`config.mk`:
```
export PLATFORM = asap7
export DESIGN_NAME = rgmii_nibble_tx
export DESIGN_NICKNAME = d
export VERILOG_FILES = /design/src/rtl/rgmii_pkg.sv /design/src/rtl/eth_crc32_nib.sv /design/src/rtl/rgmii_nibble_tx.sv
export SDC_FILE = /design/constraint.sdc
export NUM_CORES = 1
export LEC_CHECK = 0
export BUFFER_PORTS_ARGS = -buffer_cell BUFx2_ASAP7_75t_R
export CAP_MARGIN = 20
export CORE_UTILIZATION = 62
export CORNER = BC
export CTS_CLUSTER_DIAMETER = 8
export DETAILED_ROUTE_END_ITERATION = 10
export PLACE_DENSITY_LB_ADDON = 0.2
export REMOVE_ABC_BUFFERS = 1
export SYNTH_ARGS = -nofsm -noshare
export SYNTH_HDL_FRONTEND = slang
export SYNTH_SLANG_ARGS = --single-unit
```
`constraint.sdc`:
```
# times in ps, capacitances in fF
create_clock -name clk -period 360 [get_ports clk]
set_input_delay 108 -clock clk [delete_from_list [all_inputs] [get_ports clk]]
set_output_delay 108 -clock clk [all_outputs]
set_load 5 [all_outputs]
```
`src/rtl/rgmii_pkg.sv`:
```
// rgmii_pkg: RGMII TX state encoding, nibble constants and CRC-32 parameters shared with the receive path
package rgmii_pkg;
  typedef enum logic [2:0] {S_IDLE, S_PREAMBLE, S_SFD, S_DATA, S_PAD, S_FCS, S_IFG, S_DRAIN} tx_state_e;
  localparam logic [31:0] CRC32_POLY = 32'hEDB88320;
  localparam logic [31:0] CRC32_INIT = 32'hFFFFFFFF;
  localparam logic [3:0] PREAMBLE_NIB = 4'h5;
  localparam logic [3:0] SFD_NIB = 4'hD;
endpackage

```
`src/rtl/eth_crc32_nib.sv`:
```
// eth_crc32_nib: one-nibble step of the reflected Ethernet CRC-32 (LSB of the nibble first)
module eth_crc32_nib
  import rgmii_pkg::*;
(
  input  logic [31:0] crc_in,
  input  logic [3:0]  nib,
  output logic [31:0] crc_out
);
  always_comb begin
    crc_out = crc_in;
    for (int i = 0; i < 4; i++)
      crc_out = {1'b0, crc_out[31:1]} ^ ((crc_out[0] ^ nib[i]) ? CRC32_POLY : 32'h0);
  end
endmodule

```
`src/rtl/rgmii_nibble_tx.sv`:
```
// rgmii_nibble_tx: byte stream to SDR RGMII nibble bus with preamble, SFD, padding, FCS and IFG
module rgmii_nibble_tx
  import rgmii_pkg::*;
#(
  parameter int PREAMBLE_BYTES = 7,
  parameter int IFG_BYTES = 12,
  parameter int MIN_PAYLOAD = 60,
  parameter int APPEND_FCS = 1
) (
  input  logic       clk,
  input  logic       reset_n,
  input  logic [7:0] s_data,
  input  logic       s_valid,
  input  logic       s_last,
  output logic       s_ready,
  output logic       tx_en,
  output logic [3:0] tx_d,
  output logic       underrun,
  output logic       busy
);
  localparam logic [5:0] PRE_END = 6'(2 * PREAMBLE_BYTES - 1);
  localparam logic [5:0] IFG_END = 6'(2 * IFG_BYTES - 1);
  localparam tx_state_e TAIL = (APPEND_FCS != 0) ? S_FCS : S_IFG;
  tx_state_e state_q, state_d;
  logic [5:0] cnt_q, cnt_d;
  logic hi_q, hi_d, last_q, last_d;
  logic [7:0] byte_q, byte_d;
  logic [10:0] bc_q, bc_d, bc_inc;
  logic [31:0] crc_q, crc_d, crc_nib, crc_x;
  logic s_ready_q, s_ready_d, tx_en_q, tx_en_d, underrun_q, underrun_d, busy_q, busy_d;
  logic [3:0] tx_d_q, tx_d_d;
  eth_crc32_nib u_crc (.crc_in(crc_q), .nib(tx_d_q), .crc_out(crc_nib));
  always_comb begin
    state_d = state_q;
    cnt_d = cnt_q + 6'd1;
    hi_d = hi_q;
    last_d = last_q;
    byte_d = byte_q;
    bc_d = bc_q;
    crc_d = crc_q;
    underrun_d = 1'b0;
    bc_inc = &bc_q ? bc_q : bc_q + 11'd1;
    case (state_q)
      S_IDLE: begin
        cnt_d = '0;
        hi_d = 1'b0;
        if (s_valid && s_ready_q) begin
          byte_d = s_data;
          last_d = s_last;
          bc_d = '0;
          crc_d = CRC32_INIT;
          state_d = S_PREAMBLE;
        end
      end
      S_PREAMBLE: if (cnt_q == PRE_END) begin
        state_d = S_SFD;
        cnt_d = '0;
      end
      S_SFD: if (cnt_q[0]) state_d = S_DATA;
      S_DATA, S_PAD: begin
        // the CRC follows the nibble currently on the wire; PAD is entered only after the last byte
        crc_d = crc_nib;
        hi_d = !hi_q;
        if (hi_q) begin
          bc_d = bc_inc;
          cnt_d = '0;
          if (last_q) state_d = (int'(bc_inc) < MIN_PAYLOAD) ? S_PAD : TAIL;
          else if (s_valid) begin
            byte_d = s_data;
            last_d = s_last;
          end else begin
            state_d = S_DRAIN;
            underrun_d = 1'b1;
          end
        end
      end
      S_FCS: if (cnt_q == 6'd7) begin
        state_d = S_IFG;
        cnt_d = '0;
      end
      S_IFG: if (cnt_q == IFG_END) state_d = S_IDLE;
      S_DRAIN: begin
        cnt_d = '0;
        if (s_valid && s_last) state_d = S_IFG;
      end
      default: state_d = S_IDLE;
    endcase
    crc_x = ~crc_d;
    tx_en_d = state_d inside {S_PREAMBLE, S_SFD, S_DATA, S_PAD, S_FCS};
    tx_d_d = state_d == S_PREAMBLE ? PREAMBLE_NIB :
             state_d == S_SFD ? (cnt_d[0] ? SFD_NIB : PREAMBLE_NIB) :
             state_d == S_DATA ? (hi_d ? byte_d[7:4] : byte_d[3:0]) :
             state_d == S_FCS ? crc_x[{cnt_d[2:0], 2'b00} +: 4] : 4'h0;
    s_ready_d = state_d == S_IDLE || state_d == S_DRAIN || (state_d == S_DATA && hi_d && !last_d);
    busy_d = state_d != S_IDLE;
  end
  always_ff @(posedge clk or negedge reset_n) begin
    if (!reset_n) begin
      state_q <= S_IDLE;
      cnt_q <= '0;
      hi_q <= 1'b0;
      last_q <= 1'b0;
      byte_q <= '0;
      bc_q <= '0;
      crc_q <= '0;
      s_ready_q <= 1'b0;
      tx_en_q <= 1'b0;
      tx_d_q <= '0;
      underrun_q <= 1'b0;
      busy_q <= 1'b0;
    end else begin
      state_q <= state_d;
      cnt_q <= cnt_d;
      hi_q <= hi_d;
      last_q <= last_d;
      byte_q <= byte_d;
      bc_q <= bc_d;
      crc_q <= crc_d;
      s_ready_q <= s_ready_d;
      tx_en_q <= tx_en_d;
      tx_d_q <= tx_d_d;
      underrun_q <= underrun_d;
      busy_q <= busy_d;
    end
  end
  assign s_ready = s_ready_q;
  assign tx_en = tx_en_q;
  assign tx_d = tx_d_q;
  assign underrun = underrun_q;
  assign busy = busy_q;
endmodule

```
; Word-level counts from Yosys, hierarchy flattened
; Index checks and enable logic that the tools add are counted.
; W data, S select, Z words.
[word_totals]
mem_bits_ro = 0
inputBits = 12
latchBits = 0
mem_bits_rw = 0
memories = 0
output_inout_bits = 8
regBits = 70
wordCells = 106
[classes]
mul = 0
div = 0
n_eq_ne = 18
reduce_logical = 17
bitwise = 9
addsub = 2
shifts = 1
n_lt_le_gt_ge = 1
n_mux = 46
[ops]
columns = operator, n
row1 = $mux W32, 5
row2 = $xor A31 B32 Y32, 4
row3 = $pmux W32 S2, 1
row4 = $mux W11, 3
row5 = $mux W8, 4
row6 = $not A32 Y32, 1
row7 = $shiftx A32 B6 Y4, 1
row8 = $mux W3, 9
row9 = $mux W4, 6
row10 = $pmux W6 S4, 1
row11 = $pmux W11 S2, 1
row12 = $eq A3 B3 Y1 const B, 7
row13 = $pmux W3 S7, 1
row14 = $mux W6, 3
row15 = $pmux W8 S2, 1
row16 = $eq A3 B2 Y1 const B, 4
row17 = $add A11 B1 Y11 const B, 1
row18 = $lt A11 B6 Y1 const B, 1
row19 = $reduce_and A11 Y1, 1
row20 = $mux W1, 9
row21 = $add A6 B1 Y6 const B, 1
row22 = $eq A3 B1 Y1 const B, 2
row23 = $eq A6 B3 Y1 const B, 1
row24 = $eq A6 B4 Y1 const B, 1
row25 = other kinds (13), 25

; Logic depth before layout (Yosys ltp)
; Gate-level depths: netlist (run 1).
[depth]
word_depth = 19
ltp_mapped = 10
depth_no_buf = 9

; By module
; From an unflattened synthesis (run 1), not the netlist that was laid out.
[hier_totals]
hier_cells = 491
hier_area_um2 = 68.205
[by_module_without_submodules]
columns = mod, instances, cells_per_inst, seq_area_each_um2, area_per_inst_um2
row1 = rgmii_nibble_tx, 1, 443, 26.536, 60.974
row2 = eth_crc32_nib, 1, 48, 0.000, 7.232

; Least setup slack after synthesis (run 1)
; Ideal clock, no wire load.
[synth_timing]
path_type = input port to flip-flop
from = input port s_valid
to = register tx_d_q[1], in the netlist tx_d[1]
setup_slack_ps = 48.2
t_arrival_ps = 296.9
setup_time_ps = 14.9
path_buffers = 3
stages = 10
required_ps = 345.1
path_cell_list = BUFx3 -> INVx1 -> OR4x1 -> AND3x1 -> BUFx6f -> BUFx3 -> AOI221x1 -> AOI21x1 -> OA211x2 -> AO32x1
[synth_between]
elab_chain_cells = 9
word_cells_on_any_way = 26
classes_between = 4 x eq/ne / 1 x shift / 18 x mux / 1 x bitwise / 2 x reduce/logical
[synth_lines]
columns = item, line
row1 = start: declaration, rgmii_nibble_tx.sv:13  ; input logic s_valid,
row2 = $logic_and A1 B1 Y1 or $mux W3 (tied branches), "rgmii_nibble_tx.sv:47, rgmii_nibble_tx.sv:68"
row3 = $mux W32 or $mux W3 (tied branches), "rgmii_nibble_tx.sv:47, rgmii_nibble_tx.sv:67"
row4 = $pmux W32 S2 or $mux W3 (tied branches), "rgmii_nibble_tx.sv:43, rgmii_nibble_tx.sv:64"
row5 = $not A32 Y32 or $pmux W3 S7 (tied branches), "rgmii_nibble_tx.sv:88, rgmii_nibble_tx.sv:43"
row6 = $shiftx A32 B6 Y4 or $eq A3 B3 Y1 (tied branches), rgmii_nibble_tx.sv:93  ; state_d == S_FCS ? crc_x[{cnt_d[2:0], 2'b00} +: 4] : 4'h0;
row7 = $mux W4, rgmii_nibble_tx.sv:93
row8 = $mux W4, rgmii_nibble_tx.sv:92  ; state_d == S_DATA ? (hi_d ? byte_d[7:4] : byte_d[3:0]) :
row9 = $mux W4, rgmii_nibble_tx.sv:91  ; state_d == S_SFD ? (cnt_d[0] ? SFD_NIB : PREAMBLE_NIB) :
row10 = $mux W4 *, rgmii_nibble_tx.sv:90  ; tx_d_d = state_d == S_PREAMBLE ? PREAMBLE_NIB :
row11 = named net tx_d_d[1], rgmii_nibble_tx.sv:31  ; logic [3:0] tx_d_q, tx_d_d;
row12 = end signal: assignment, rgmii_nibble_tx.sv:121  ; tx_d_q <= tx_d_d;
row13 = end: declaration, rgmii_nibble_tx.sv:31
; Mark *: on every way through the listed nets, which the timed path passes. The rest lies on a longest branch.
; A chain may end at the register's enable or synchronous reset.

; Worst setup path after layout (run 1)
[layout_timing]
from = register state_q[0]
to = register tx_d_q[1], in the netlist tx_d[1]
[layout_between]
elab_chain_cells = 9
word_cells_on_any_way = 35
classes_between = 11 x eq/ne / 1 x shift / 19 x mux / 1 x bitwise / 3 x reduce/logical
[layout_lines]
columns = item, line
row1 = start: declaration, rgmii_nibble_tx.sv:24  ; tx_state_e state_q, state_d;
row2 = start signal: assignment, rgmii_nibble_tx.sv:112  ; state_q <= state_d;
row3 = $eq A3 B2 Y1 (tied with other cells), rgmii_nibble_tx.sv:43  ; case (state_q)
row4 = $reduce_or A2 Y1 or $mux W3 (tied branches), "rgmii_nibble_tx.sv:43, rgmii_nibble_tx.sv:67"
row5 = $pmux W32 S2 or $mux W3 (tied branches), "rgmii_nibble_tx.sv:43, rgmii_nibble_tx.sv:64"
row6 = $not A32 Y32 or $pmux W3 S7 (tied branches), "rgmii_nibble_tx.sv:88, rgmii_nibble_tx.sv:43"
row7 = $shiftx A32 B6 Y4 or $eq A3 B3 Y1 (tied branches), rgmii_nibble_tx.sv:93
row8 = $mux W4, rgmii_nibble_tx.sv:93
row9 = $mux W4, rgmii_nibble_tx.sv:92
row10 = $mux W4, rgmii_nibble_tx.sv:91
row11 = $mux W4 *, rgmii_nibble_tx.sv:90
row12 = named net tx_d_d[1], rgmii_nibble_tx.sv:31
; Marked as above.

==> results of run 1 <==
## placed cells by master (no fill, tap or decap), types with 10 or more instances in the layout
cell / Yosys / final
INVx1: 24 / 24
AO21x1: 16 / 16
AOI221x1: 10 / 10
OR2x2: 10 / 10
OR3x1: 16 / 16
XNOR2x2: 45 / 45
TIEHIx1: 1 / 70
AOI21x1: 14 / 14
DFFASRHQNx1: 70 / 70
AND2x2: 19 / 19
OAI21x1: 12 / 12
AOI211x1: 11 / 11
OA21x2: 21 / 21
BUFx2: 16 / 28
NAND2x1: 21 / 20
AOI22x1: 31 / 31
## state kept, by name, indices dropped and copies added, names as in the netlist, 3 cells and up
signal	cells
bc_q	11
crc_q	32
state_q	3
byte_q	8
tx_d	4
cnt_q	6
## worst max path at each step
stage	slack, ps	endpoint	depth (start not counted)	startpoint
3_3_place_gp	42	tx_d[1]	9	s_valid
3_5_place_dp	39	tx_d[1]	9	s_valid
4_1_cts	56	tx_d[1]	8	state_q[0]
2_1_floorplan	-60	tx_d[3]	7	s_valid
5_1_grt	46	tx_d[1]	8	state_q[0]
6_report	52	tx_d[1]	8	state_q[0]
## critical path, cell delays in order (launching register included)
cell and delay, ps:
DFFASRHQNx1 79, INVx1 34, OA211x2 39, OR3x1 26, INVx2 33, AO221x1 26, AO221x1 17, OA211x2 19
AO32x1 19
## report_power, final
group	switching (mW)	internal [mW]	leakage [nW]
registers	0.0957	0.381	8.35
logic	0.688	0.653	30.9
clock network	0.101	0.145	1.76
total	0.885	1.18	41.0
## kinds of logic (layout without fill, tap and decap cells)
group / Yosys count / count (layout) / share of synthesized area, %
flops: 70 / 70 / 38.86
other cells: 1 / 70 / 0.06405
xor+xnor: 49 / 49 / 11.51
simple gates: 111 / 111 / 15.80
compound gates: 144 / 144 / 28.50
buf+inv: 54 / 75 / 5.273
## stage by stage
step | power (mW) | area [sq um] | setup WS, ps
4_1_cts | 2.064 | 76.17 | 56.39
6_report | 2.065 | 76.17 | 51.70
5_1_grt | 2.130 | 76.17 | 45.83
3_5_place_dp | 1.820 | 74.05 | 38.76
2_1_floorplan | 1.661 | 69.04 | -59.95
3_3_place_gp | 1.807 | 74.05 | 42.22
## per-layer routing
layer,part of all wire (%),wire length (um)
M2,37,461
M3,51,629
M4,9.7,120
M5,1.9,24
M6,0,0
M7,0,0
## cell type report
type,instances,area [sq um],share of cell area (%)
tap,76,2.216,2.910
multi-input combinational,304,38.19,50.13
clock buffer,16,2.114,2.776
inverter,28,1.327,1.742
tie,70,3.062,4.020
timing repair buffer,31,2.726,3.580
sequential,70,26.54,34.84
==> results.yml, run 1 <==
sta:
  period_share_pct: 85.64
  final_max_slew_viol_count: 0
  timing.fmax_mhz: 3244
  finalHoldViolations: 0
  period_minus_slack_ps: 308.3
  slew_headroom_pct: 54.01
  skew_ps: 4.604
  fin_tns_setup_ps: 0
  hold_slack_ps: 40.38
  finalSetupViolCount: 0
  worst-slew-pin-transition_ps: 147.2
  rsz0062_at_grt: "no"
critical_path:
  required_ps: 395
  startpoint_type: "flip-flop"
  path_class: "flip-flop to flip-flop"
  worst-endpoint-arrival_ps: 343
  r2r_cells: 8
  r2r-end: "tx_d[1]"
  reg2reg_slack_ps: 52
  cp-end-kind: "flip-flop"
  worst-path-max-fanout: 20
  regToRegStartpoint: "state_q[0]"
hold_path:
  holdPathEnd: "byte_q[0]"
  hp-start: "byte_q[0]"
  holdPathStages: 1
  hold_class: "flip-flop to flip-flop"
synthesis:
  ys_types: 46
  synth_ff_type: "DFFASRHQNx1"
  ys_top_cells_by_area: "DFFASRHQNx1, XNOR2x2, AOI22x1"
  ys_ff_latch: 70
  syn_inst: 429
  syn_area_sq_um: 68.29
  syn_avg_cell_area_sq_um: 0.1592
  yosys_warnings: 1
  ys_seq_area_share_pct: 38.86
  synth.most_common_cell: "DFFASRHQNx1"
  yosysTopAreaCell: "DFFASRHQNx1"
  synth_top_area_share_pct: 38.86
  async_flop_share_pct: 100.0
  ys_top_cells_by_count: "DFFASRHQNx1, XNOR2x2, AOI22x1"
drt:
  vias_per_cell: 7.755
  avgRoutedWirePerCell_um: 2.076
  via_count: 4614
  first_pass_iters: 4
  wirelength_um: 1235
  first_iter_violations: 149
  drc_errors: 0
  final_antenna_net_count: 0
power_and_ir_drop:
  power_density_nw_per_um2: 27110
  leakage_nw: 40.98
  ir_drop_mv: 10.45
finish:
  area_growth_syn_to_layout_pct: 11.53
  final_net_count: 526
  fillerInstances: 529
  diodes: 0
  fin_util_pct: 71.23
  layout.cells.non_filler: 595
  drive_above_1_share_pct: 33.91
grt:
  grt_pass1_wl_um: 2001
  grt-ovfl-total: 0
  m4_usage_pct: 2.775
  top_usage_layer: "M2"
  grt_max_degree: 42
  grt_pass1_vias: 4054
  grtUsagem3_pct: 20.46
  grt_util_m2_pct: 23.88
  grt.total_usage_pct: 10.12
placed_design:
  finalWeightedCongestion: 0.5807
  dpl.cell_count: 579
  portBuffers: 19
  dp_hpwl_um: 890.8
clocking:
  cts_buffer_depth: 2
  cts_tree: "built"
  cts_setup_buffers: 0
  htreeDepth: 3
  ctsHoldBuffers: 0
  cts_buffers: 9
  clock_sinks: 70
  postCtsResizedCells: 0
  clk_latency_ps: 48
  cts_root_buffer: "BUFx2"
  path_clk_slew_ps: 24
die:
  die_area_sq_um: 156.1
  rows: 38
  die_h_um: 12.50
  io_pins: 20
  start_util_pct: 63.87
  core_area_sq_um: 106.9
  die_width_um: 12.50
run:
  cap_violations: 0
status:
  status: "finished clean"
(Power assumes the default switching activity.)
==> run 2: changes to the inputs <==
--- a/config.mk
+++ b/config.mk
@@ -5,9 +5,10 @@
 export SDC_FILE = /design/constraint.sdc
 export NUM_CORES = 1
 export LEC_CHECK = 0
+export ABC_AREA = 1
 export BUFFER_PORTS_ARGS = -buffer_cell BUFx2_ASAP7_75t_R
 export CAP_MARGIN = 20
-export CORE_UTILIZATION = 62
+export CORE_UTILIZATION = 63
 export CORNER = BC
 export CTS_CLUSTER_DIAMETER = 8
 export DETAILED_ROUTE_END_ITERATION = 10
==> results.yml, run 2 <==
placed_design:
  finalWeightedCongestion: 0.5619
  portBuffers: 19
  dp_hpwl_um: 1050
  pre_cts_ws_ps: 40.64
  dpl.cell_count: 723
grt:
  grt_pass1_wl_um: 2320
  grt_max_degree: 37
  grt-ovfl-total: 0
  grt_pass1_vias: 4644
  grt.total_usage_pct: 10.90
synthesis:
  yosysTopAreaCell: "DFFASRHQNx1"
  ys_top_cells_by_count: "NAND2x1, INVx1, DFFASRHQNx1"
  ys_top_cells_by_area: "DFFASRHQNx1, NAND2x1, NOR2x1"
  synth.most_common_cell: "NAND2x1"
  async_flop_share_pct: 100.0
  synthAdderAreaFrac_pct: 0
  ys_types: 33
  synth-simple-area-share_pct: 28.12
  synth_ff_type: "DFFASRHQNx1"
  syn_area_sq_um: 73.31
  synth_top_area_share_pct: 36.20
  yosys_warnings: 1
  syn_inst: 570
  syn_avg_cell_area_sq_um: 0.1286
  ys_seq_area_share_pct: 36.20
  synthXorXnorAreaFrac_pct: 6.126
  synth_comb_area_leader: "simple AND/OR/NAND/NOR gates"
  ys_ff_latch: 70
  synth_compound_area_share_pct: 21.62
sta:
  period_share_pct: 84.50
  skew_ps: 3.081
  worst-slew-pin-transition_ps: 130.3
  finalHoldViolations: 0
  rsz0062_at_grt: "no"
  slew_headroom_pct: 59.28
  fin_tns_setup_ps: 0
  timing.final.ws_setup_ps: 55.81
  finalSetupViolCount: 0
  period_minus_slack_ps: 304.2
  final_max_slew_viol_count: 0
  timing.fmax_mhz: 3287
drt:
  via_count: 5130
  m2_length_um: 514
  first_pass_iters: 4
  avgRoutedWirePerCell_um: 1.917
  final_antenna_net_count: 0
  drc_errors: 0
  wl_m3_um: 737
  wl_m4_um: 147
  maxUsedRoutingLayer: "M5"
  wirelength_um: 1415
  first_iter_violations: 91
  vias_per_cell: 6.951
clocking:
  clock_sinks: 70
  cts_tree: "built"
  ctsHoldBuffers: 0
  htreeDepth: 3
  clk_latency_ps: 47
  cts_root_buffer: "BUFx4"
  cts_buffers: 9
  path_clk_slew_ps: 19
  cts_buffer_depth: 2
  postCtsResizedCells: 0
  cts_setup_buffers: 0
critical_path:
  cpMaxStageDelayCell: "DFFASRHQNx1"
  worst-path-max-fanout: 9
  worst-endpoint-arrival_ps: 337
  worst_path_most_repeated_cell: "NAND2x1"
  r2r_cells: 12
  cp-end-kind: "flip-flop"
  worst_path_largest_cell_delay_ps: 75
  startpoint_type: "flip-flop"
  required_ps: 393
  r2r-end: "tx_d[2]"
  reg2reg_slack_ps: 56
  path_cells: "AOI21x1 > INVx1 > OAI21x1 > OAI21x1 > NOR2x1 > NAND2x1 > NAND2x1 > INVx2 > AOI21x1 > NAND2x1 > NAND3x1 > NAND2x1"
  path_class: "flip-flop to flip-flop"
  regToRegStartpoint: "state_q[1]"
die:
  die_h_um: 12.79
  die_area_sq_um: 163.5
  die_width_um: 12.79
  start_util_pct: 64.79
  io_pins: 20
  rows: 39
  core_area_sq_um: 113.2
hold_path:
  hold_class: "flip-flop to flip-flop"
  holdPathEnd: "byte_q[5]"
  hp-start: "byte_q[5]"
  holdPathStages: 1
finish:
  layout.cells.non_filler: 738
  mostFrequentLayoutCell: "NAND2x1"
  diodes: 0
  largest_register_ff_count: 32
  fillerInstances: 573
  multiInputGateArea_sq_um: 40.96
  drive_above_1_share_pct: 18.94
  reg_top3: "crc_q x32, bc_q x11, byte_q x8"
  regMostFlops: "crc_q"
  seq_area_sq_um: 26.54
  area_growth_syn_to_layout_pct: 9.945
  final_net_count: 668
  final_cell_mix: "NAND2x1, INVx1, DFFASRHQNx1, TIEHIx1, NOR2x1"
run:
  cap_violations: 0
status:
  status: "finished clean"
-- run 2: per-layer routing --
layer	track usage, %	vias up
M1	-	1913
M2	26.16	2853
M3	22.69	347
M4	2.259	17
M5	2.107	0
M6	0	0
M7	0	-
-- run 2: area by class of cell --
cell class              count  area share [%]
well taps                  78           2.822
clock inverters             2          0.1990
multi-input cells         392           50.81
repair buffers             24           2.406
clock buffers              13           2.026
inverters                  89           5.011
flip-flops and latches     70           32.92
tie cells                  70           3.799
-- run 2: worst max path at each step --
| stage | cells after the start | to | start |
|---|---|---|---|
| after floorplan | 12 | tx_d[3] | state_q[1] |
| after global placement | 13 | tx_d[3] | s_valid |
| after detailed placement | 13 | tx_d[3] | s_valid |
| after CTS | 12 | tx_d[2] | state_q[1] |
| after global routing | 13 | tx_d[0] | state_q[1] |
| final | 12 | tx_d[2] | state_q[1] |
-- run 2: through the flow --
step | hold WS, ps | area (sq um) | utilization (%)
final | 38.79 | 80.60 | 71.23
after floorplan | 36.16 | 74.59 | -
after global routing | 40.62 | 80.60 | 71.23
after global placement | 37.56 | 78.80 | 69.64
after CTS | 38.63 | 80.60 | 71.23
after detailed placement | 38.49 | 78.80 | 69.64
-- run 2: cells by family after synthesis --
kind of cell	Yosys count
compound gates	140
xor+xnor	28
buf+inv	107
flops	70
other cells	1
simple gates	224
-- run 2: worst max-delay path: cells and delay by family, from the launching register on --
kind	cells	cell delay, ps
buffers and inverters	2	40
flip-flops	1	75
AND/OR/NAND/NOR	6	92
AO/OA/AOI/OAI	4	78
Power of run 2 is left out: the tool's default activity adds up to more than one toggle a clock period on the data nets, which glitch-free logic cannot reach.
